The PDK used here is IHP SG13G2 with a modified .lib file: the timing, capacitance and power values were changed, while the .lef, .gds and wire RC files are unchanged. All results below are for the modified .lib, and differ from what the original PDK gives.

==> config.mk <==
export PLATFORM = ihp-sg13g2
export DESIGN_NAME = se_sram_arbiter_2port
export DESIGN_NICKNAME = d
export VERILOG_FILES = /design/src/rtl/se_sram_arbiter_2port.sv
export SDC_FILE = /design/constraint.sdc
export NUM_CORES = 1
export LEC_CHECK = 0
export BUFFER_PORTS_ARGS = -buffer_cell sg13g2_buf_2
export CAP_MARGIN = 0
export CELL_PAD_IN_SITES_DETAIL_PLACEMENT = 1
export CELL_PAD_IN_SITES_GLOBAL_PLACEMENT = 1
export CORE_MARGIN = 24
export CORE_UTILIZATION = 21
export CTS_CLUSTER_SIZE = 6
export DETAILED_ROUTE_END_ITERATION = 12
export LIB_FILES = /design/modified/sg13g2_stdcell_typ_1p20V_25C.lib
export PLACE_DENSITY_LB_ADDON = 0.1
export SETUP_SLACK_MARGIN = 0.1
export SLEW_MARGIN = 15
export SYNTH_ARGS = -nofsm -noshare
export SYNTH_HDL_FRONTEND = slang
export SYNTH_SLANG_ARGS = --single-unit
==> constraint.sdc <==
create_clock -name sram_clock -period 1.7 [get_ports sram_clock]
set_input_delay 0.17 -clock sram_clock [delete_from_list [all_inputs] [get_ports sram_clock]]
set_output_delay 0.17 -clock sram_clock [all_outputs]
set_load 0.02 [all_outputs]
==> src/rtl/se_sram_arbiter_2port.sv <==
// se_sram_arbiter_2port
//
// Lets two requesters, A and B, share one single-port synchronous SRAM. The SRAM
// takes one access per cycle and returns read data one cycle later from a register.
//
// Arbitration is round-robin. A requester can also lock ownership for a burst. A lock
// lasts for at most LOCK_MAX_GRANTS consecutive grants. Read data is steered back to
// whichever requester issued the read, one cycle after its grant.
//
// Ports
//   sram_clock            single clock; all state changes on its rising edge
//   reset_n               asynchronous, active-low reset
//   a_req / b_req         access request, held by the requester until acked
//   a_/b_read_not_write   1 = read, 0 = write
//   a_lock / b_lock       keep ownership after this grant (burst)
//   a_/b_address          access address
//   a_/b_write_data       write data
//   a_ack / b_ack         request accepted this cycle
//   a_/b_read_valid       read data valid this cycle
//   a_/b_read_data        read data, meaningful only while read_valid is high
//   sram_select, sram_read_not_write, sram_write_enable,
//   sram_address, sram_write_data     drive the SRAM
//   sram_data_out         registered read data from the SRAM

module se_sram_arbiter_2port #(
    parameter int ADDR_WIDTH      = 16,
    parameter int DATA_WIDTH      = 8,
    parameter int LOCK_MAX_GRANTS = 16
) (
    input  logic                  sram_clock,
    input  logic                  reset_n,
    input  logic                  a_req,
    input  logic                  a_read_not_write,
    input  logic                  a_lock,
    input  logic [ADDR_WIDTH-1:0] a_address,
    input  logic [DATA_WIDTH-1:0] a_write_data,
    input  logic                  b_req,
    input  logic                  b_read_not_write,
    input  logic                  b_lock,
    input  logic [ADDR_WIDTH-1:0] b_address,
    input  logic [DATA_WIDTH-1:0] b_write_data,
    output logic                  a_ack,
    output logic                  a_read_valid,
    output logic [DATA_WIDTH-1:0] a_read_data,
    output logic                  b_ack,
    output logic                  b_read_valid,
    output logic [DATA_WIDTH-1:0] b_read_data,
    output logic                  sram_select,
    output logic                  sram_read_not_write,
    output logic                  sram_write_enable,
    output logic [ADDR_WIDTH-1:0] sram_address,
    output logic [DATA_WIDTH-1:0] sram_write_data,
    input  logic [DATA_WIDTH-1:0] sram_data_out
);

    localparam int CW = $clog2(LOCK_MAX_GRANTS + 1);
    localparam logic [CW-1:0] COUNT_ONE = CW'(1);
    localparam logic [CW-1:0] COUNT_MAX = CW'(LOCK_MAX_GRANTS);

    // last_grant encoding: 0 = A, 1 = B
    localparam logic LAST_A = 1'b0;
    localparam logic LAST_B = 1'b1;

    typedef enum logic [1:0] {IDLE, OWN_A, OWN_B} lock_state_t;

    lock_state_t   state, state_next;
    logic          last_grant, last_grant_next;
    logic [CW-1:0] lock_count, lock_count_next;
    logic [CW-1:0] count_inc;
    logic          grant_a, grant_b;

    // Grant decision. The reset_n gating keeps acks and the SRAM select low for as
    // long as reset is held, even when requests are already present.
    always_comb begin
        grant_a = 1'b0;
        grant_b = 1'b0;
        case (state)
            IDLE: begin
                if (a_req && b_req) begin
                    grant_a = (last_grant == LAST_B);
                    grant_b = (last_grant == LAST_A);
                end else begin
                    grant_a = a_req;
                    grant_b = b_req;
                end
            end
            OWN_A:   grant_a = a_req;
            OWN_B:   grant_b = b_req;
            default: ;
        endcase
        grant_a = grant_a & reset_n;
        grant_b = grant_b & reset_n;
    end

    // State register: lock FSM, round-robin pointer, burst counter and read-return flags
    always_ff @(posedge sram_clock or negedge reset_n) begin
        if (!reset_n) begin
            state        <= IDLE;
            last_grant   <= LAST_B;
            lock_count   <= '0;
            a_read_valid <= 1'b0;
            b_read_valid <= 1'b0;
        end else begin
            state        <= state_next;
            last_grant   <= last_grant_next;
            lock_count   <= lock_count_next;
            a_read_valid <= grant_a & a_read_not_write;
            b_read_valid <= grant_b & b_read_not_write;
        end
    end

    assign count_inc = lock_count + COUNT_ONE;

    // Next-state logic for the lock FSM.
    // Every release path from OWN_x leaves last_grant pointing at x. That lets a
    // requester that was waiting win the very next cycle.
    always_comb begin
        state_next      = state;
        lock_count_next = lock_count;
        last_grant_next = last_grant;
        if (grant_a) last_grant_next = LAST_A;
        if (grant_b) last_grant_next = LAST_B;
        case (state)
            IDLE: begin
                if (grant_a && a_lock) begin
                    lock_count_next = COUNT_ONE;
                    state_next      = (COUNT_ONE == COUNT_MAX) ? IDLE : OWN_A;
                end else if (grant_b && b_lock) begin
                    lock_count_next = COUNT_ONE;
                    state_next      = (COUNT_ONE == COUNT_MAX) ? IDLE : OWN_B;
                end
            end
            OWN_A: begin
                if (!a_req) begin
                    state_next = IDLE;
                end else if (a_lock) begin
                    lock_count_next = count_inc;
                    if (count_inc == COUNT_MAX) state_next = IDLE;
                end else begin
                    state_next = IDLE;
                end
            end
            OWN_B: begin
                if (!b_req) begin
                    state_next = IDLE;
                end else if (b_lock) begin
                    lock_count_next = count_inc;
                    if (count_inc == COUNT_MAX) state_next = IDLE;
                end else begin
                    state_next = IDLE;
                end
            end
            default: state_next = IDLE;
        endcase
    end

    // Output logic: acks and SRAM drive. With no grant the SRAM sees an idle read of 0.
    always_comb begin
        a_ack               = grant_a;
        b_ack               = grant_b;
        sram_select         = 1'b0;
        sram_read_not_write = 1'b1;
        sram_write_enable   = 1'b0;
        sram_address        = '0;
        sram_write_data     = '0;
        if (grant_a) begin
            sram_select         = 1'b1;
            sram_read_not_write = a_read_not_write;
            sram_write_enable   = !a_read_not_write;
            sram_address        = a_address;
            sram_write_data     = a_write_data;
        end else if (grant_b) begin
            sram_select         = 1'b1;
            sram_read_not_write = b_read_not_write;
            sram_write_enable   = !b_read_not_write;
            sram_address        = b_address;
            sram_write_data     = b_write_data;
        end
    end

    // Read data comes straight from the SRAM output register. The read_valid flags
    // decide which requester it belongs to.
    assign a_read_data = sram_data_out;
    assign b_read_data = sram_data_out;

endmodule

==> ihp-sg13g2_excerpts/config.mk <==
# Some lines of ihp-sg13g2/config.mk
# A value set with ?= is a default, which the design's own settings replace.
export DONT_USE_CELLS += \
sg13g2_lgcp_1 \
sg13g2_sighold \
sg13g2_slgcp_1 \
sg13g2_dfrbp_2
export IO_PLACER_V ?= Metal2
export IO_PLACER_H ?= Metal3
export MIN_ROUTING_LAYER    ?= Metal2
export MAX_ROUTING_LAYER    ?= Metal5
==> ihp-sg13g2_excerpts/tech.lef <==
# Some lines of ihp-sg13g2/lef/sg13g2_tech.lef
LAYER Metal2
  TYPE ROUTING ;
  DIRECTION VERTICAL ;
  PITCH 0.48 ;
  WIDTH 0.20 ;
END Metal2
LAYER Metal3
  TYPE ROUTING ;
  DIRECTION HORIZONTAL ;
  PITCH 0.42 ;
  WIDTH 0.20 ;
END Metal3
LAYER Metal4
  TYPE ROUTING ;
  DIRECTION VERTICAL ;
  PITCH 0.48 ;
  WIDTH 0.20 ;
END Metal4
LAYER Metal5
  TYPE ROUTING ;
  DIRECTION HORIZONTAL ;
  PITCH 0.42 ;
  WIDTH 0.20 ;
END Metal5
# Some lines of ihp-sg13g2/lef/sg13g2_stdcell.lef
SITE CoreSite
  CLASS CORE ;
  SIZE 0.48 BY 3.78 ;
END CoreSite
==> ihp-sg13g2_excerpts/setRC.tcl <==
# Some lines of ihp-sg13g2/setRC.tcl
# Resistance in kohm and capacitance in pF, per um of wire. Final timing uses extracted values instead.
set_layer_rc -layer Metal2 -resistance 2.53519E-03 -capacitance 1.69121E-04
set_layer_rc -layer Metal3 -resistance 1.54329E-03 -capacitance 1.82832E-04
set_layer_rc -layer Metal4 -resistance 6.31424E-04 -capacitance 1.66454E-04
set_layer_rc -layer Metal5 -resistance 6.84051E-04 -capacitance 8.57431E-05
set_wire_rc -signal -resistance 2.07259E-03 -capacitance 1.73072E-04
set_wire_rc -clock -resistance 2.48603E-03 -capacitance 1.44812E-04
==> ihp-sg13g2_excerpts/modified/cells.lib <==
/* modified .lib: these are not the original PDK's values */
/* Excerpt of the modified library that the flow read. Cells: for some kinds of gate, the type with
   the most instances after synthesis (run 1). Some cells of the worst setup path after synthesis
   (run 1) are included. Delay tables are given for some arcs of that path, cut to the rows and
   columns near its slews and loads. Where several tables fit an arc's edges, the slowest sets its
   delay; tables that set no delay on this path are left out. Further tables are examples, with
   their first few index points only. Other cells, attributes and tables are omitted. */
/* /design/modified/sg13g2_stdcell_typ_1p20V_25C.lib (modified) */
library (sg13g2_stdcell_typ_1p20V_25C) {
  delay_model : table_lookup;
  capacitive_load_unit (1,pf);
  leakage_power_unit : "1pW";
  time_unit : "1ns";
  voltage_unit : "1V";
  nom_voltage : 1.2;
  power_lut_template (POWER_7x7ds1) {
    variable_1 : input_transition_time;
    variable_2 : total_output_net_capacitance;
  }
  lu_table_template (TIMING_DELAY_7x7ds1) {
    variable_1 : input_net_transition;
    variable_2 : total_output_net_capacitance;
  }
  power_lut_template (passive_POWER_7x1ds1) {
    variable_1 : input_transition_time;
  }
  cell (sg13g2_a22oi_1) {
    area : 10.8486;
    cell_leakage_power : 119.424;
    pin (Y) {
      direction : "output";
      function : "!((A1*A2)+(B1*B2))";
      max_capacitance : 0.3;
      timing () {
        related_pin : "B1";
        timing_sense : negative_unate;
        timing_type : combinational;
        when : "(A1 * !A2)";
        cell_fall (TIMING_DELAY_7x7ds1) {
          index_1 ("0.174, 0.3294");
          index_2 ("0.001, 0.0234, 0.039");
          values ( \
            "0.108204, 0.269817, 0.360511", \
            "0.136617, 0.339161, 0.441029" \
          );
        }
      }
      internal_power () {
        related_pin : "B2";
        rise_power (POWER_7x7ds1) {
          index_1 ("0.0186, 0.0966, 0.174");
          index_2 ("0.001, 0.0234, 0.039");
          values ( \
            "0.00191554, 0.00209642, 0.00208769", \
            "0.00171952, 0.00192904, 0.00197376", \
            "0.00175831, 0.00191467, 0.00190835" \
          );
        }
      }
    }
    pin (A1) {
      direction : "input";
      capacitance : 0.00415884;
      rise_capacitance : 0.00412796;
      fall_capacitance : 0.00418971;
    }
    pin (A2) {
      direction : "input";
      capacitance : 0.00414822;
      rise_capacitance : 0.00421706;
      fall_capacitance : 0.0040794;
    }
    pin (B1) {
      direction : "input";
      capacitance : 0.00407075;
      rise_capacitance : 0.00425457;
      fall_capacitance : 0.00388694;
    }
    pin (B2) {
      direction : "input";
      capacitance : 0.00404062;
      rise_capacitance : 0.00412558;
      fall_capacitance : 0.00395568;
    }
  }
  cell (sg13g2_and2_1) {
    area : 9.072;
    cell_leakage_power : 125.225;
    pin (X) {
      direction : "output";
      function : "(A*B)";
      max_capacitance : 0.3;
    }
    pin (A) {
      direction : "input";
      capacitance : 0.0030765;
      rise_capacitance : 0.00307869;
      fall_capacitance : 0.0030743;
    }
    pin (B) {
      direction : "input";
      capacitance : 0.00306871;
      rise_capacitance : 0.00313329;
      fall_capacitance : 0.00300412;
    }
  }
  cell (sg13g2_and3_1) {
    area : 12.7008;
    pin (X) {
      direction : "output";
      function : "(A*B*C)";
      max_capacitance : 0.3;
      timing () {
        related_pin : "B";
        timing_sense : positive_unate;
        timing_type : combinational;
        cell_rise (TIMING_DELAY_7x7ds1) {
          index_1 ("0.174, 0.3294");
          index_2 ("0.001, 0.0234");
          values ( \
            "0.262396, 0.396303", \
            "0.320826, 0.460086" \
          );
        }
      }
    }
    pin (A) {
      direction : "input";
      capacitance : 0.00306822;
      rise_capacitance : 0.00305961;
      fall_capacitance : 0.00307682;
    }
    pin (B) {
      direction : "input";
      capacitance : 0.00304244;
      rise_capacitance : 0.0030934;
      fall_capacitance : 0.00299147;
    }
    pin (C) {
      direction : "input";
      capacitance : 0.0030522;
      rise_capacitance : 0.0031177;
      fall_capacitance : 0.0029867;
    }
  }
  cell (sg13g2_buf_1) {
    area : 7.2576;
    cell_leakage_power : 60.6744;
    pin (X) {
      direction : "output";
      function : "A";
      max_capacitance : 0.3;
    }
    pin (A) {
      direction : "input";
      capacitance : 0.0028066;
      rise_capacitance : 0.00284299;
      fall_capacitance : 0.00277022;
    }
  }
  cell (sg13g2_buf_2) {
    area : 9.072;
    pin (X) {
      direction : "output";
      function : "A";
      max_capacitance : 0.6;
      timing () {
        related_pin : "A";
        timing_sense : positive_unate;
        timing_type : combinational;
        cell_rise (TIMING_DELAY_7x7ds1) {
          index_1 ("0.0186, 0.0966, 0.174, 0.3294");
          index_2 ("0.001, 0.0468, 0.078");
          values ( \
            "0.0829811, 0.186779, 0.251551", \
            "0.138392, 0.24379, 0.308491", \
            "0.174245, 0.281835, 0.346635", \
            "0.226132, 0.339981, 0.403726" \
          );
        }
      }
    }
    pin (A) {
      direction : "input";
      capacitance : 0.00324788;
      rise_capacitance : 0.00330212;
      fall_capacitance : 0.00319364;
    }
  }
  cell (sg13g2_dfrbpq_1) {
    area : 48.9888;
    cell_leakage_power : 357.361;
    pin (Q) {
      direction : "output";
      function : "IQ";
      max_capacitance : 0.3;
      timing () {
        related_pin : "CLK";
        timing_sense : non_unate;
        timing_type : rising_edge;
        cell_fall (TIMING_DELAY_7x7ds1) {
          index_1 ("0.0186, 0.0966");
          index_2 ("0.0234, 0.039");
          values ( \
            "0.223756, 0.260792", \
            "0.264133, 0.301315" \
          );
        }
      }
    }
    pin (CLK) {
      direction : "input";
      capacitance : 0.00326822;
      rise_capacitance : 0.00350383;
      fall_capacitance : 0.00299334;
      internal_power () {
        rise_power (passive_POWER_7x1ds1) {
          index_1 ("0.0186, 0.0966, 0.174");
          values ( \
            "0.00950025, 0.00916803, 0.00919073" \
          );
        }
      }
    }
    pin (D) {
      direction : "input";
      capacitance : 0.00167515;
      rise_capacitance : 0.00166325;
      fall_capacitance : 0.00168707;
    }
    pin (RESET_B) {
      direction : "input";
      capacitance : 0.00600226;
      rise_capacitance : 0.00601398;
      fall_capacitance : 0.00599249;
    }
    ff (IQ,IQN) {
      clear : "RESET_B'";
      clocked_on : "CLK";
      next_state : "D";
    }
  }
  cell (sg13g2_inv_1) {
    area : 5.4432;
    cell_leakage_power : 47.2524;
    pin (Y) {
      direction : "output";
      function : "!(A)";
      max_capacitance : 0.3;
      timing () {
        related_pin : "A";
        timing_sense : negative_unate;
        timing_type : combinational;
        cell_rise (TIMING_DELAY_7x7ds1) {
          index_1 ("0.0186, 0.0966");
          index_2 ("0.001, 0.0234");
          values ( \
            "0.0277623, 0.114611", \
            "0.0537751, 0.171962" \
          );
        }
      }
      internal_power () {
        related_pin : "A";
        rise_power (POWER_7x7ds1) {
          index_1 ("0.0186, 0.0966");
          index_2 ("0.001, 0.0234, 0.039");
          values ( \
            "0.00101731, 0.0013082, 0.0013042", \
            "0.00101701, 0.00114627, 0.00119763" \
          );
        }
      }
    }
    pin (A) {
      direction : "input";
      capacitance : 0.00263805;
      rise_capacitance : 0.00268566;
      fall_capacitance : 0.00259045;
    }
  }
  cell (sg13g2_nand2_1) {
    area : 7.2576;
    cell_leakage_power : 47.9349;
    pin (Y) {
      direction : "output";
      function : "!(A*B)";
      max_capacitance : 0.3;
      timing () {
        related_pin : "A";
        timing_sense : negative_unate;
        timing_type : combinational;
        cell_rise (TIMING_DELAY_7x7ds1) {
          index_1 ("0.0186, 0.0966, 0.174");
          index_2 ("0.001, 0.0234, 0.039");
          values ( \
            "0.0420283, 0.160692, 0.240678", \
            "0.0808554, 0.239599, 0.322438", \
            "0.100232, 0.30212, 0.394853" \
          );
        }
      }
    }
    pin (A) {
      direction : "input";
      capacitance : 0.00372285;
      rise_capacitance : 0.00377666;
      fall_capacitance : 0.00366904;
    }
    pin (B) {
      direction : "input";
      capacitance : 0.00384177;
      rise_capacitance : 0.00399388;
      fall_capacitance : 0.00368966;
    }
  }
  cell (sg13g2_nor2_1) {
    area : 7.2576;
    cell_leakage_power : 47.2664;
    pin (Y) {
      direction : "output";
      function : "!(A+B)";
      max_capacitance : 0.3;
    }
    pin (A) {
      direction : "input";
      capacitance : 0.00282783;
      rise_capacitance : 0.00280133;
      fall_capacitance : 0.00285434;
    }
    pin (B) {
      direction : "input";
      capacitance : 0.00271473;
      rise_capacitance : 0.00278328;
      fall_capacitance : 0.00264617;
    }
  }
  cell (sg13g2_nor2b_2) {
    area : 12.7008;
    pin (Y) {
      direction : "output";
      function : "!(A+!B_N)";
      max_capacitance : 0.6;
      timing () {
        related_pin : "A";
        timing_sense : negative_unate;
        timing_type : combinational;
        cell_rise (TIMING_DELAY_7x7ds1) {
          index_1 ("0.0186, 0.0966");
          index_2 ("0.001, 0.0468, 0.078");
          values ( \
            "0.0556066, 0.302122, 0.465337", \
            "0.0928626, 0.36606, 0.529528" \
          );
        }
      }
    }
    pin (A) {
      direction : "input";
      capacitance : 0.00527463;
      rise_capacitance : 0.00542002;
      fall_capacitance : 0.00512926;
    }
    pin (B_N) {
      direction : "input";
      capacitance : 0.00249284;
      rise_capacitance : 0.00253427;
      fall_capacitance : 0.00245141;
    }
  }
  cell (sg13g2_o21ai_1) {
    area : 9.072;
    cell_leakage_power : 75.984;
    pin (Y) {
      direction : "output";
      function : "!((A1+A2)*B1)";
      max_capacitance : 0.3;
      timing () {
        related_pin : "A1";
        timing_sense : negative_unate;
        timing_type : combinational;
        cell_rise (TIMING_DELAY_7x7ds1) {
          index_1 ("0.0186, 0.0966");
          index_2 ("0.001, 0.0234, 0.039");
          values ( \
            "0.104273, 0.348858, 0.516335", \
            "0.148743, 0.39941, 0.567328" \
          );
        }
      }
    }
    pin (A1) {
      direction : "input";
      capacitance : 0.00428187;
      rise_capacitance : 0.00439951;
      fall_capacitance : 0.00416423;
    }
    pin (A2) {
      direction : "input";
      capacitance : 0.00424256;
      rise_capacitance : 0.00447998;
      fall_capacitance : 0.00400515;
    }
    pin (B1) {
      direction : "input";
      capacitance : 0.00407623;
      rise_capacitance : 0.00419052;
      fall_capacitance : 0.00396194;
    }
  }
  cell (sg13g2_or3_1) {
    area : 12.7008;
    cell_leakage_power : 129.238;
    pin (X) {
      direction : "output";
      function : "(A+B+C)";
      max_capacitance : 0.3;
      timing () {
        related_pin : "A";
        timing_sense : positive_unate;
        timing_type : combinational;
        cell_rise (TIMING_DELAY_7x7ds1) {
          index_1 ("0.0186, 0.0966");
          index_2 ("0.001, 0.0234");
          values ( \
            "0.109746, 0.224735", \
            "0.179251, 0.294911" \
          );
        }
      }
    }
    pin (A) {
      direction : "input";
      capacitance : 0.00303525;
      rise_capacitance : 0.00304763;
      fall_capacitance : 0.00302288;
    }
    pin (B) {
      direction : "input";
      capacitance : 0.00295733;
      rise_capacitance : 0.00300032;
      fall_capacitance : 0.00291433;
    }
    pin (C) {
      direction : "input";
      capacitance : 0.0028116;
      rise_capacitance : 0.00292429;
      fall_capacitance : 0.00269893;
    }
  }
  cell (sg13g2_xor2_1) {
    area : 14.5152;
    cell_leakage_power : 181.121;
    pin (X) {
      direction : "output";
      function : "(A^B)";
      max_capacitance : 0.3;
      timing () {
        related_pin : "A";
        timing_sense : non_unate;
        timing_type : combinational;
        cell_rise (TIMING_DELAY_7x7ds1) {
          index_1 ("0.0186, 0.0966, 0.174");
          index_2 ("0.001, 0.0234");
          values ( \
            "0.110993, 0.360361", \
            "0.165072, 0.42292", \
            "0.198166, 0.475581" \
          );
        }
      }
    }
    pin (A) {
      direction : "input";
      capacitance : 0.00528565;
      rise_capacitance : 0.00534856;
      fall_capacitance : 0.00522273;
    }
    pin (B) {
      direction : "input";
      capacitance : 0.00472476;
      rise_capacitance : 0.00479943;
      fall_capacitance : 0.00465009;
    }
  }
}
(results with the modified .lib)
# Cells and area after synthesis (run 1), for the excerpt's cell types
synth_cell_usage:
  columns: ["cell_type", "n", "area_um2"]
  rows:
  - ["inv_1", 33, 179.6]
  - ["a22oi_1", 25, 271.2]
  - ["buf_1", 16, 116.1]
  - ["dfrbpq_1", 10, 489.9]
  - ["o21ai_1", 10, 90.7]
  - ["nand2_1", 9, 65.3]
  - ["buf_2", 6, 54.4]
  - ["nor2_1", 4, 29.0]
  - ["and2_1", 3, 27.2]
  - ["and3_1", 2, 25.4]
  - ["xor2_1", 1, 14.5]
  - ["nor2b_2", 1, 12.7]
  - ["or3_1", 1, 12.7]
  - ["types not in the excerpt (12)", 22, 228.6]
  - ["total", 143, 1617.5]

# Worst setup path after synthesis (run 1), arc by arc
# No wires, ideal clock.
synth_launch:
  path_type: "register -> output"
  launch_clk_at_ns: 0.0000
synth_path_arcs:
  columns: ["cell_type", "arc", "edge_in_out", "input_transition_ns", "load_pF", "arc_delay_ns"]
  rows:
  - ["dfrbpq_1", "CLK to Q", "rise to fall", 0.0000, 0.0267, 0.2220]
  - ["nor2b_2", "A to Y", "fall to rise", 0.0947, 0.0226, 0.2203]
  - ["and3_1", "B to X", "rise to rise", 0.2145, 0.0033, 0.2915]
  - ["buf_2", "A to X", "rise to rise", 0.0645, 0.0391, 0.2026]
  - ["buf_2", "A to X", "rise to rise", 0.1326, 0.0576, 0.2840]
  - ["a22oi_1", "B1 to Y", "rise to fall", 0.1876, 0.0026, 0.1224]
  - ["inv_1", "A to Y", "fall to rise", 0.0858, 0.0200, 0.1468]
synth_path_end:
  arrival_ns: 1.4896
  required_time_ns: 1.5300
  setup_slack_ns: 0.0404

(results with the modified .lib)
==> flow_metrics.env, run 1 <==
export IMPL_status="finished with violations"
export IMPL_violations="negative setup slack"
export IMPL_timing_critical_path_to_type="output port"
export IMPL_synth_top_cells_by_area="sg13g2_dfrbpq_1, sg13g2_a22oi_1, sg13g2_inv_1"
export IMPL_fill_cells=543
export IMPL_clock_power_share=0.145
export IMPL_floorplan_die_width_um=136
export IMPL_cap_viol_max_count=0
export IMPL_synth_largest_area_cell="sg13g2_dfrbpq_1"
export IMPL_worst_slack_ns=-0.246
export IMPL_initial_core_util=0.223
export IMPL_timing_worst_setup_path_type="reg -> out"
export IMPL_tap_count=0
export IMPL_final_setup_viol_count=33
export IMPL_worstPathCellList="nand3b_1 > a21oi_2 > buf_8 > buf_16 > a22oi_1 > inv_2 > buf_8"
export IMPL_ys_warn_count=1
export IMPL_cell_internal_pwr_mw=0.558
export IMPL_max_freq_mhz=514
export IMPL_pwr_share_comb=0.459
export IMPL_cts_hold_buf=0
export IMPL_total_switching_power_mw=0.284
export IMPL_synth_top_area_share=0.303
export IMPL_timing_critical_path_slowest_stage_cell="sg13g2_nand3b_1"
export IMPL_multi_input_area_um2=802
export IMPL_port_buffers=86
export IMPL_cp_top_family="buffers and inverters"
export IMPL_drv_fanout=0
export IMPL_synthesis_area_per_instance_um2=11.3
export IMPL_synth_fp_nets=207
export IMPL_max_slew_worst_pin_slew_ns=0.436
export IMPL_worst_endpoint_required_ns=1.53
export IMPL_ctsRootBufferMaster="sg13g2_buf_4"
export IMPL_gr_usage_all_layers=0.0540
export IMPL_number_of_failing_hold_endpoints_at_the_final_stage=0
export IMPL_power_ir_vdd_worst_mv=1.86
export IMPL_die_h_um=136
export IMPL_cellLeakagePower_nw=139
export IMPL_seq_power_share=0.395
export IMPL_htree_num_levels=1
export IMPL_worstPathMaxFanout=8
export IMPL_synth_cells=143
export IMPL_max_clock_path_buffers=2
export IMPL_ioPinCount=111
export IMPL_worst_skew_pair_late_latency_ns=0.28
export IMPL_post_route_cells_drive_above_1_share=0.541
export IMPL_worst_path_largest_cell_delay_ns=0.29
export IMPL_globalRoute_totalOverflow=0
export IMPL_critical_path_top_cell_by_count="sg13g2_buf_8"
export IMPL_holdCritPathClass="in -> reg"
export IMPL_ys_dominant_reg_cell="sg13g2_dfrbpq_1"
export IMPL_antenna_found_initial=0
export IMPL_yosys_top_cells_count="sg13g2_inv_1, sg13g2_a22oi_1, sg13g2_buf_1"
export IMPL_grt_setup_unrepaired="true"
export IMPL_finalWorstPathRequiredPeriod_ns=1.95
export IMPL_synth_most_common_cell="sg13g2_inv_1"
export IMPL_detailroute_via_count=1323
export IMPL_fin_area_um2=3310
export IMPL_detail_route_wl_per_cell_um=29.4
export IMPL_drt_pass1_iter_count=4
export IMPL_finish_net_count=323
export IMPL_skew_ns=0.0107
export IMPL_switching_share=0.337
export IMPL_power_density_nw_per_um2=255
export IMPL_post_synth_instance_area_um2=1620
export IMPL_seq_area_frac_synth=0.303
export IMPL_detail_route_wirelength_um=7560
export IMPL_design_power_total_mw=0.842
export IMPL_startpoint_type="flip-flop"
export IMPL_avgViaCountPerCell=5.15
export IMPL_worstPathBufferInverterCount=4
export IMPL_timing_final_max_slew_violations=0
export IMPL_die_area_um2=18400
export IMPL_area_after_dpl_um2=2480
export IMPL_netlist_cell_type_count=25
export IMPL_grt_pass1_wl_um=10800
export IMPL_areaGrowthSynthToFinish_pct=104
export IMPL_placementRows=22
export IMPL_layout_worst_path_cycle_share=1.14
export IMPL_tritoncts="built"
export IMPL_drt_antenna_net_count=0
export IMPL_placeableCoreArea_um2=7260
export IMPL_detail_route_drc_violations=0
export IMPL_n_antenna_cell=0
export IMPL_worst_setup_hold_path_clk_slew_ns=0.08
export IMPL_drtIter0Drc=58
export IMPL_synth_ff_latch_count=10
export IMPL_critical_path_arrival_ns=1.78
export IMPL_totalNegativeSetupSlack_ns=-6.14
export IMPL_regArea_um2=492
export IMPL_grt_start_max_net_pins=9
export IMPL_gp_congestion=0.598
export IMPL_numCtsBuffers=3
export IMPL_holdWs_ns=0.145
export IMPL_grt_pass1_vias=1486
export IMPL_tritoncts_num_sinks=10
export IMPL_max_slew_margin_rel=0.826
export IMPL_detailedPlacementHpwl_um=6050
[cell families (layout without fill, tap and decap cells)]
logic type             count (synthesis)  count (layout)  share of synthesized area
buffers and inverters                 55             169                      0.216
AO/OA/AOI/OAI                         43              43                      0.278
XOR/XNOR                               1               1                    0.00897
AND/OR/NAND/NOR                       34              34                      0.194
flip-flops                            10              10                      0.303
[registers in the layout (all words and copies together), names as in the netlist]
name / cells
a_read_valid: 1
state: 2
b_read_valid: 1
last_grant: 1
lock_count: 5
[routing by layer]
| metal | wire length, um | track usage |
|---|---|---|
| Metal2 | 4430 | 0.141 |
| Metal3 | 3030 | 0.0810 |
| Metal4 | 102 | 0.00102 |
| Metal5 | 0 | 0 |
[power groups by stage]
| stage | Clock, mW | Combinational, mW | Sequential [mW] |
|---|---|---|---|
| 5_1_grt | 0.134 | 0.416 | 0.337 |
| 3_3_place_gp | 0 | 0.254 | 0.336 |
| 4_1_cts | 0.123 | 0.352 | 0.333 |
| 6_report | 0.122 | 0.387 | 0.333 |
| 2_1_floorplan | 0 | 0.145 | 0.334 |
| 3_5_place_dp | 0 | 0.261 | 0.338 |
[worst register-to-register path, stage delays in order (launching register included)]
cell             delay, ns
sg13g2_dfrbpq_1       0.23
sg13g2_nor2b_2        0.18
sg13g2_a21oi_2        0.22
sg13g2_buf_1          0.17
sg13g2_a221oi_1       0.41
sg13g2_buf_1          0.28
sg13g2_o21ai_1        0.15
sg13g2_o21ai_1        0.10
[through the flow]
stage                     setup WS (ns)  utilization  std cells
final                            -0.246        0.455        257
after global routing             -0.443        0.455        257
after CTS                        -0.249        0.428        256
after detailed placement         -0.294        0.341        235
after global placement           -0.228        0.341        235
after floorplan                  0.0863            -        143
[final cells by class]
cell class / count / share of cell area
timing repair buffer: 133 / 0.529
multi-input combinational: 78 / 0.242
sequential: 10 / 0.149
inverter: 33 / 0.0669
clock buffer: 3 / 0.0132
[layout by cell type (no fill, tap or decap), drive strengths merged]
master,instances
o21ai,10
a22oi,25
nand2b,4
or3,1
inv,33
a221oi,2
or2,1
nand3,2
a21o,1
and3,2
nand3b,2
nand4,1
xor2,1
and2,4
nor2b,2
dfrbpq,10
nor4,1
a21oi,5
buf,136
nor2,4
nand2,10
[path summary, 6_finish.rpt]
check,to,slack (ns),startpoint,cells past startpoint
worst max-delay path,sram_write_enable,-0.25,state[0],7
worst min-delay path,b_read_valid,0.15,b_read_not_write,2
max in group asynchronous,b_read_valid,1.13,reset_n,2
worst max register to register,lock_count[2],-0.18,state[1],7
worst min register to register,lock_count[3],0.40,lock_count[3],1
min in group asynchronous,state[0],0.43,reset_n,3
[repair_timing]
item,4_1_cts,5_1_grt
setup buffers,18,3
setup endpoints to repair,33,37
gates resized for setup,55,21
pin swaps,22,9
Note: power is estimated with default switching activity, not from simulation.
==> inputs of run 2 (changes only) <==
--- a/config.mk
+++ b/config.mk
@@ -10,7 +10,8 @@
 export CELL_PAD_IN_SITES_DETAIL_PLACEMENT = 1
 export CELL_PAD_IN_SITES_GLOBAL_PLACEMENT = 1
 export CORE_MARGIN = 24
-export CORE_UTILIZATION = 21
+export CORE_UTILIZATION = 24
+export CTS_BUF_LIST = sg13g2_buf_16
 export CTS_CLUSTER_SIZE = 6
 export DETAILED_ROUTE_END_ITERATION = 12
 export LIB_FILES = /design/modified/sg13g2_stdcell_typ_1p20V_25C.lib
==> constraint.sdc (replaced) <==
create_clock -name sram_clock -period 1.9 [get_ports sram_clock]
set_input_delay 0.19 -clock sram_clock [delete_from_list [all_inputs] [get_ports sram_clock]]
set_output_delay 0.19 -clock sram_clock [all_outputs]
set_load 0.02 [all_outputs]
(results with the modified .lib)
==> flow_metrics.env, run 2 (synthesized netlist as in run 1, its figures left out) <==
export IMPL_drt_antenna_net_count=0
export IMPL_mostFrequentLayoutCell="sg13g2_buf_2"
export IMPL_max_freq_mhz=534
export IMPL_worst_r2r_cell_count=7
export IMPL_worst_setup_hold_path_clk_slew_ns=0.03
export IMPL_detail_route_wl_per_cell_um=30.1
export IMPL_cp_top_family="buffers and inverters"
export IMPL_critical_path_arrival_ns=1.68
export IMPL_gp_congestion=0.592
export IMPL_tap_count=0
export IMPL_fin_area_um2=3150
export IMPL_power_density_nw_per_um2=286
export IMPL_worst_slack_ns=0.0284
export IMPL_ioPinCount=111
export IMPL_critical_path_top_cell_by_count="sg13g2_buf_8"
export IMPL_ctsRootBufferMaster="sg13g2_buf_16"
export IMPL_antenna_found_initial=0
export IMPL_skew_ns=0.00169
export IMPL_holdCritPathClass="in -> reg"
export IMPL_grt_pass1_wl_um=10100
export IMPL_finish_net_count=311
export IMPL_worstPathCellList="nand3b_1 > a21oi_2 > buf_8 > buf_16 > a22oi_1 > inv_2 > buf_8"
export IMPL_worstPathMaxFanout=6
export IMPL_critical_path_endpoint="sram_write_enable"
export IMPL_htree_num_levels=1
export IMPL_detailroute_via_count=1319
export IMPL_drv_fanout=0
export IMPL_gr_usage_all_layers=0.0531
export IMPL_tritoncts_num_sinks=10
export IMPL_largest_register_ffs=5
export IMPL_startpoint_type="flip-flop"
export IMPL_crit_reg2reg_launch="state[0]"
export IMPL_grt_start_max_net_pins=9
export IMPL_post_route_util=0.483
export IMPL_n_antenna_cell=0
export IMPL_areaGrowthSynthToFinish_pct=94.5
export IMPL_holdWs_ns=0.260
export IMPL_design_power_total_mw=0.901
export IMPL_cellLeakagePower_nw=118
export IMPL_max_slew_worst_pin_slew_ns=0.456
export IMPL_worst_skew_pair_late_latency_ns=0.19
export IMPL_worst_endpoint_required_ns=1.71
export IMPL_number_of_failing_hold_endpoints_at_the_final_stage=0
export IMPL_dp_slack_ns=-0.0674
export IMPL_timing_final_max_slew_violations=0
export IMPL_finalWorstPathRequiredPeriod_ns=1.87
export IMPL_floorplan_die_width_um=130
export IMPL_placeableCoreArea_um2=6520
export IMPL_worstSetupStartpoint="state[0]"
export IMPL_finish_cell_count_without_fillers=245
export IMPL_globalRoute_totalOverflow=0
export IMPL_top_regs="lock_count (5), state (2)"
export IMPL_status="finished, final reports clean"
export IMPL_worst_path_largest_cell_delay_ns=0.33
export IMPL_detailedPlacementHpwl_um=5850
export IMPL_placementRows=21
export IMPL_cap_viol_max_count=0
export IMPL_drtIter0Drc=61
export IMPL_area_after_dpl_um2=2410
export IMPL_grt_pass1_vias=1367
export IMPL_timing_worst_setup_path_type="reg -> out"
export IMPL_grt_setup_unrepaired="true"
export IMPL_critical_path_reg2reg_endpoint="lock_count[2]"
export IMPL_drt_pass1_iter_count=4
export IMPL_post_route_cells_drive_above_1_share=0.551
export IMPL_max_clock_path_buffers=2
export IMPL_tritoncts="built"
export IMPL_die_h_um=130
export IMPL_timing_critical_path_to_type="output port"
export IMPL_largest_register="lock_count"
export IMPL_whs_path_depth=2
export IMPL_critical_path_cell_count=7
export IMPL_timing_critical_path_slowest_stage_cell="sg13g2_nand3b_1"
export IMPL_die_area_um2=16900
export IMPL_power_ir_vdd_worst_mv=4.18
export IMPL_placed_cells=225
export IMPL_worstPathBufferInverterCount=4
export IMPL_detail_route_wirelength_um=7380
export IMPL_layout_worst_path_cycle_share=0.985
export IMPL_detail_route_drc_violations=0
export IMPL_initial_core_util=0.248
export IMPL_avgViaCountPerCell=5.38
export IMPL_final_setup_viol_count=0
export IMPL_regToRegSetupSlack_ns=0.11
export IMPL_port_buffers=86
export IMPL_numCtsBuffers=3
export IMPL_totalNegativeSetupSlack_ns=0
export IMPL_layout_common_cells="sg13g2_buf_2, sg13g2_a22oi_1, sg13g2_buf_8"
export IMPL_max_slew_margin_rel=0.818
## run 2: final cells by class
class                   instances  area (um^2)
fillers                       488         3370
flip-flops and latches         10          495
repair buffers                121         1500
clock buffers                   3          136
inverters                      33          214
multi-input cells              78          806
## run 2: repair_timing
item | in CTS | in global routing
setup buffers | 13 | 5
setup endpoints to repair | 28 | 31
pin swaps | 6 | 11
gates resized for setup | 22 | 41
hold buffers | 0 | 0
## run 2: power by group
part	internal, mW	switching [mW]	total [mW]
sequential	0.279	0.0229	0.301
clock	0.200	0.0807	0.280
combinational	0.152	0.167	0.319
## run 2: per-layer routing
layer | vias up | global-route usage | wire length, um
Metal4 | 0 | 0.000268 | 69
Metal2 | 627 | 0.142 | 4410
Metal3 | 16 | 0.0776 | 2910
Metal1 | 676 | - | -
Metal5 | - | 0 | 0
## run 2: worst min path at each step
| stage | from | endpoint | slack [ns] |
|---|---|---|---|
| floorplan | reset_n | a_read_valid | 0.29 |
| global placement | sram_data_out[3] | a_read_data[3] | 0.38 |
| detailed placement | lock_count[3] | lock_count[3] | 0.37 |
| CTS | b_read_not_write | b_read_valid | 0.25 |
| global route | b_read_not_write | b_read_valid | 0.28 |
| finish | b_read_not_write | b_read_valid | 0.26 |
==> inputs of run 3 (changes only) <==
--- a/config.mk
+++ b/config.mk
@@ -7,15 +7,13 @@
 export LEC_CHECK = 0
 export BUFFER_PORTS_ARGS = -buffer_cell sg13g2_buf_2
 export CAP_MARGIN = 0
-export CELL_PAD_IN_SITES_DETAIL_PLACEMENT = 1
-export CELL_PAD_IN_SITES_GLOBAL_PLACEMENT = 1
 export CORE_MARGIN = 24
-export CORE_UTILIZATION = 24
+export CORE_UTILIZATION = 29
 export CTS_BUF_LIST = sg13g2_buf_16
 export CTS_CLUSTER_SIZE = 6
 export DETAILED_ROUTE_END_ITERATION = 12
 export LIB_FILES = /design/modified/sg13g2_stdcell_typ_1p20V_25C.lib
-export PLACE_DENSITY_LB_ADDON = 0.1
+export PLACE_DENSITY = 0.66
 export SETUP_SLACK_MARGIN = 0.1
 export SLEW_MARGIN = 15
 export SYNTH_ARGS = -nofsm -noshare
==> constraint.sdc (replaced) <==
create_clock -name sram_clock -period 1.8 [get_ports sram_clock]
set_input_delay 0.18 -clock sram_clock [delete_from_list [all_inputs] [get_ports sram_clock]]
set_output_delay 0.18 -clock sram_clock [all_outputs]
set_load 0.02 [all_outputs]
(results with the modified .lib)
==> flow_metrics.env, run 3 (synthesized netlist as in run 1, its figures left out) <==
export IMPL_status="finished with violations"
export IMPL_violations="negative setup slack"
export IMPL_ioPinCount=111
export IMPL_port_buffers=86
export IMPL_worst_skew_pair_late_latency_ns=0.19
export IMPL_worst_slack_ns=-0.0527
export IMPL_worst_setup_hold_path_clk_slew_ns=0.03
export IMPL_finish_net_count=312
export IMPL_gp_congestion=0.596
export IMPL_switching_share=0.290
export IMPL_worst_path_largest_cell_delay_ns=0.35
export IMPL_initial_core_util=0.303
export IMPL_critical_path_top_cell_by_count="sg13g2_buf_8"
export IMPL_worst_endpoint_required_ns=1.62
export IMPL_clock_power_share=0.307
export IMPL_total_switching_power_mw=0.273
export IMPL_htree_num_levels=1
export IMPL_grt_pass1_vias=1269
export IMPL_largest_register="lock_count"
export IMPL_max_slew_margin_rel=0.833
export IMPL_placementRows=19
export IMPL_grt_pass1_wl_um=8520
export IMPL_worstPathCellList="nand2_2 > nand2b_1 > and3_2 > buf_8 > a22oi_1 > inv_2 > buf_8"
export IMPL_worst_r2r_cell_count=8
export IMPL_tritoncts="built"
export IMPL_cts_hold_buf=0
export IMPL_globalRoute_totalOverflow=0
export IMPL_timing_final_max_slew_violations=0
export IMPL_finalWorstPathRequiredPeriod_ns=1.85
export IMPL_n_antenna_cell=0
export IMPL_mostFrequentLayoutCell="sg13g2_buf_2"
export IMPL_max_slew_worst_pin_slew_ns=0.419
export IMPL_tap_count=0
export IMPL_post_route_cells_drive_above_1_share=0.565
export IMPL_detailedPlacementHpwl_um=4970
export IMPL_worstPathMaxFanout=6
export IMPL_drv_fanout=0
export IMPL_placeableCoreArea_um2=5340
export IMPL_placed_cells=232
export IMPL_power_density_nw_per_um2=296
export IMPL_drtIter0Drc=42
export IMPL_holdWs_ns=0.232
export IMPL_cap_viol_max_count=0
export IMPL_detail_route_wirelength_um=6320
export IMPL_tritoncts_num_sinks=10
export IMPL_fin_area_um2=3180
export IMPL_antenna_found_initial=0
export IMPL_gr_usage_all_layers=0.0507
export IMPL_holdCritPathClass="in -> reg"
export IMPL_detail_route_wl_per_cell_um=25.7
export IMPL_timing_critical_path_slowest_stage_cell="sg13g2_and3_2"
export IMPL_detailroute_via_count=1250
export IMPL_pwr_share_comb=0.356
export IMPL_critical_path_arrival_ns=1.67
export IMPL_grt_setup_unrepaired="true"
export IMPL_seq_power_share=0.338
export IMPL_cell_internal_pwr_mw=0.668
export IMPL_layout_worst_path_cycle_share=1.03
export IMPL_number_of_failing_hold_endpoints_at_the_final_stage=0
export IMPL_fill_cells=288
export IMPL_timing_worst_setup_path_type="reg -> out"
export IMPL_detail_route_drc_violations=0
export IMPL_finish_cell_count_without_fillers=246
export IMPL_skew_ns=0.000298
export IMPL_avgViaCountPerCell=5.08
export IMPL_max_freq_mhz=540
export IMPL_final_setup_viol_count=14
export IMPL_areaGrowthSynthToFinish_pct=96.2
export IMPL_layout_common_cells="sg13g2_buf_2, sg13g2_buf_8, sg13g2_a22oi_1"
export IMPL_ctsRootBufferMaster="sg13g2_buf_16"
export IMPL_drt_pass1_iter_count=4
export IMPL_top_regs="lock_count (5), state (2)"
export IMPL_cellLeakagePower_nw=95.7
export IMPL_die_area_um2=15100
export IMPL_area_after_dpl_um2=2420
export IMPL_grt_start_max_net_pins=9
export IMPL_power_ir_vdd_worst_mv=4.47
export IMPL_startpoint_type="flip-flop"
export IMPL_die_h_um=123
export IMPL_whs_path_depth=2
export IMPL_drt_antenna_net_count=0
export IMPL_timing_critical_path_to_type="output port"
export IMPL_floorplan_die_width_um=123
export IMPL_largest_register_ffs=5
export IMPL_numCtsBuffers=3
export IMPL_max_clock_path_buffers=2
run 3: cell types whose count changed in the layout (fill, tap and decap cells not counted):
cell / previous run / this run
sg13g2_buf_2: 74 / 72
sg13g2_buf_1: 20 / 19
sg13g2_buf_8: 25 / 31
sg13g2_nand2_1: 6 / 7
sg13g2_nand2_2: 4 / 3
sg13g2_dfrbpq_2: 3 / 2
sg13g2_inv_2: 19 / 23
sg13g2_dfrbpq_1: 7 / 8
sg13g2_inv_1: 14 / 10
sg13g2_buf_16: 5 / 3
run 3: worst max-delay path: cells and delay by family, from the launching register on:
family | cells | cell delay [ns]
AND/OR/NAND/NOR | 3 | 0.66
buffers and inverters | 3 | 0.44
flip-flops | 1 | 0.21
AO/OA/AOI/OAI | 1 | 0.17
run 3: timing repair:
| item | in CTS | in global routing |
|---|---|---|
| setup buffers | 12 | 4 |
| pin swaps | 3 | 32 |
| resized for setup | 21 | 52 |
| setup endpoints to repair | 29 | 32 |
run 3: final cells by class:
cell class	count	area [um^2]	share of cell area
multi-input combinational	78	802	0.253
clock buffer	3	136	0.0429
sequential	10	494	0.155
timing repair buffer	122	1520	0.479
inverter	33	221	0.0697
run 3: per-layer routing:
| metal | part of all wire | global-route usage | vias to the layer above | wire length, um |
|---|---|---|---|---|
| Metal1 | - | - | 680 | - |
| Metal2 | 0.54 | 0.119 | 545 | 3410 |
| Metal3 | 0.44 | 0.0870 | 25 | 2780 |
| Metal4 | 0.020 | 0 | 0 | 127 |
| Metal5 | 0 | 0 | - | 0 |
run 3: path summary, 6_finish.rpt:
check | from | endpoint | slack, ns
worst min register to register | lock_count[3] | lock_count[3] | 0.38
worst max register to register | last_grant | lock_count[3] | 0.06
min in group asynchronous | reset_n | state[0] | 0.38
max in group asynchronous | reset_n | lock_count[2] | 0.96
worst max-delay path | last_grant | sram_write_enable | -0.05
worst min-delay path | b_read_not_write | b_read_valid | 0.23
run 3: power groups by stage:
stage               clock (mW)  combinational (mW)  sequential [mW]
floorplan                    0               0.134            0.316
global placement             0               0.225            0.319
detailed placement           0               0.227            0.319
CTS                      0.291               0.253            0.317
global route             0.300               0.361            0.323
finish                   0.288               0.334            0.318
run 3: stage by stage:
step / setup TNS [ns] / setup WS (ns) / util / power [mW]
global placement: 0 / 0.00442 / 0.453 / 0.544
finish: -0.172 / -0.0527 / 0.594 / 0.940
floorplan: 0 / 0.130 / - / 0.450
detailed placement: -0.241 / -0.0326 / 0.453 / 0.546
global route: -2.91 / -0.159 / 0.594 / 0.984
CTS: 0 / 0.0239 / 0.515 / 0.862
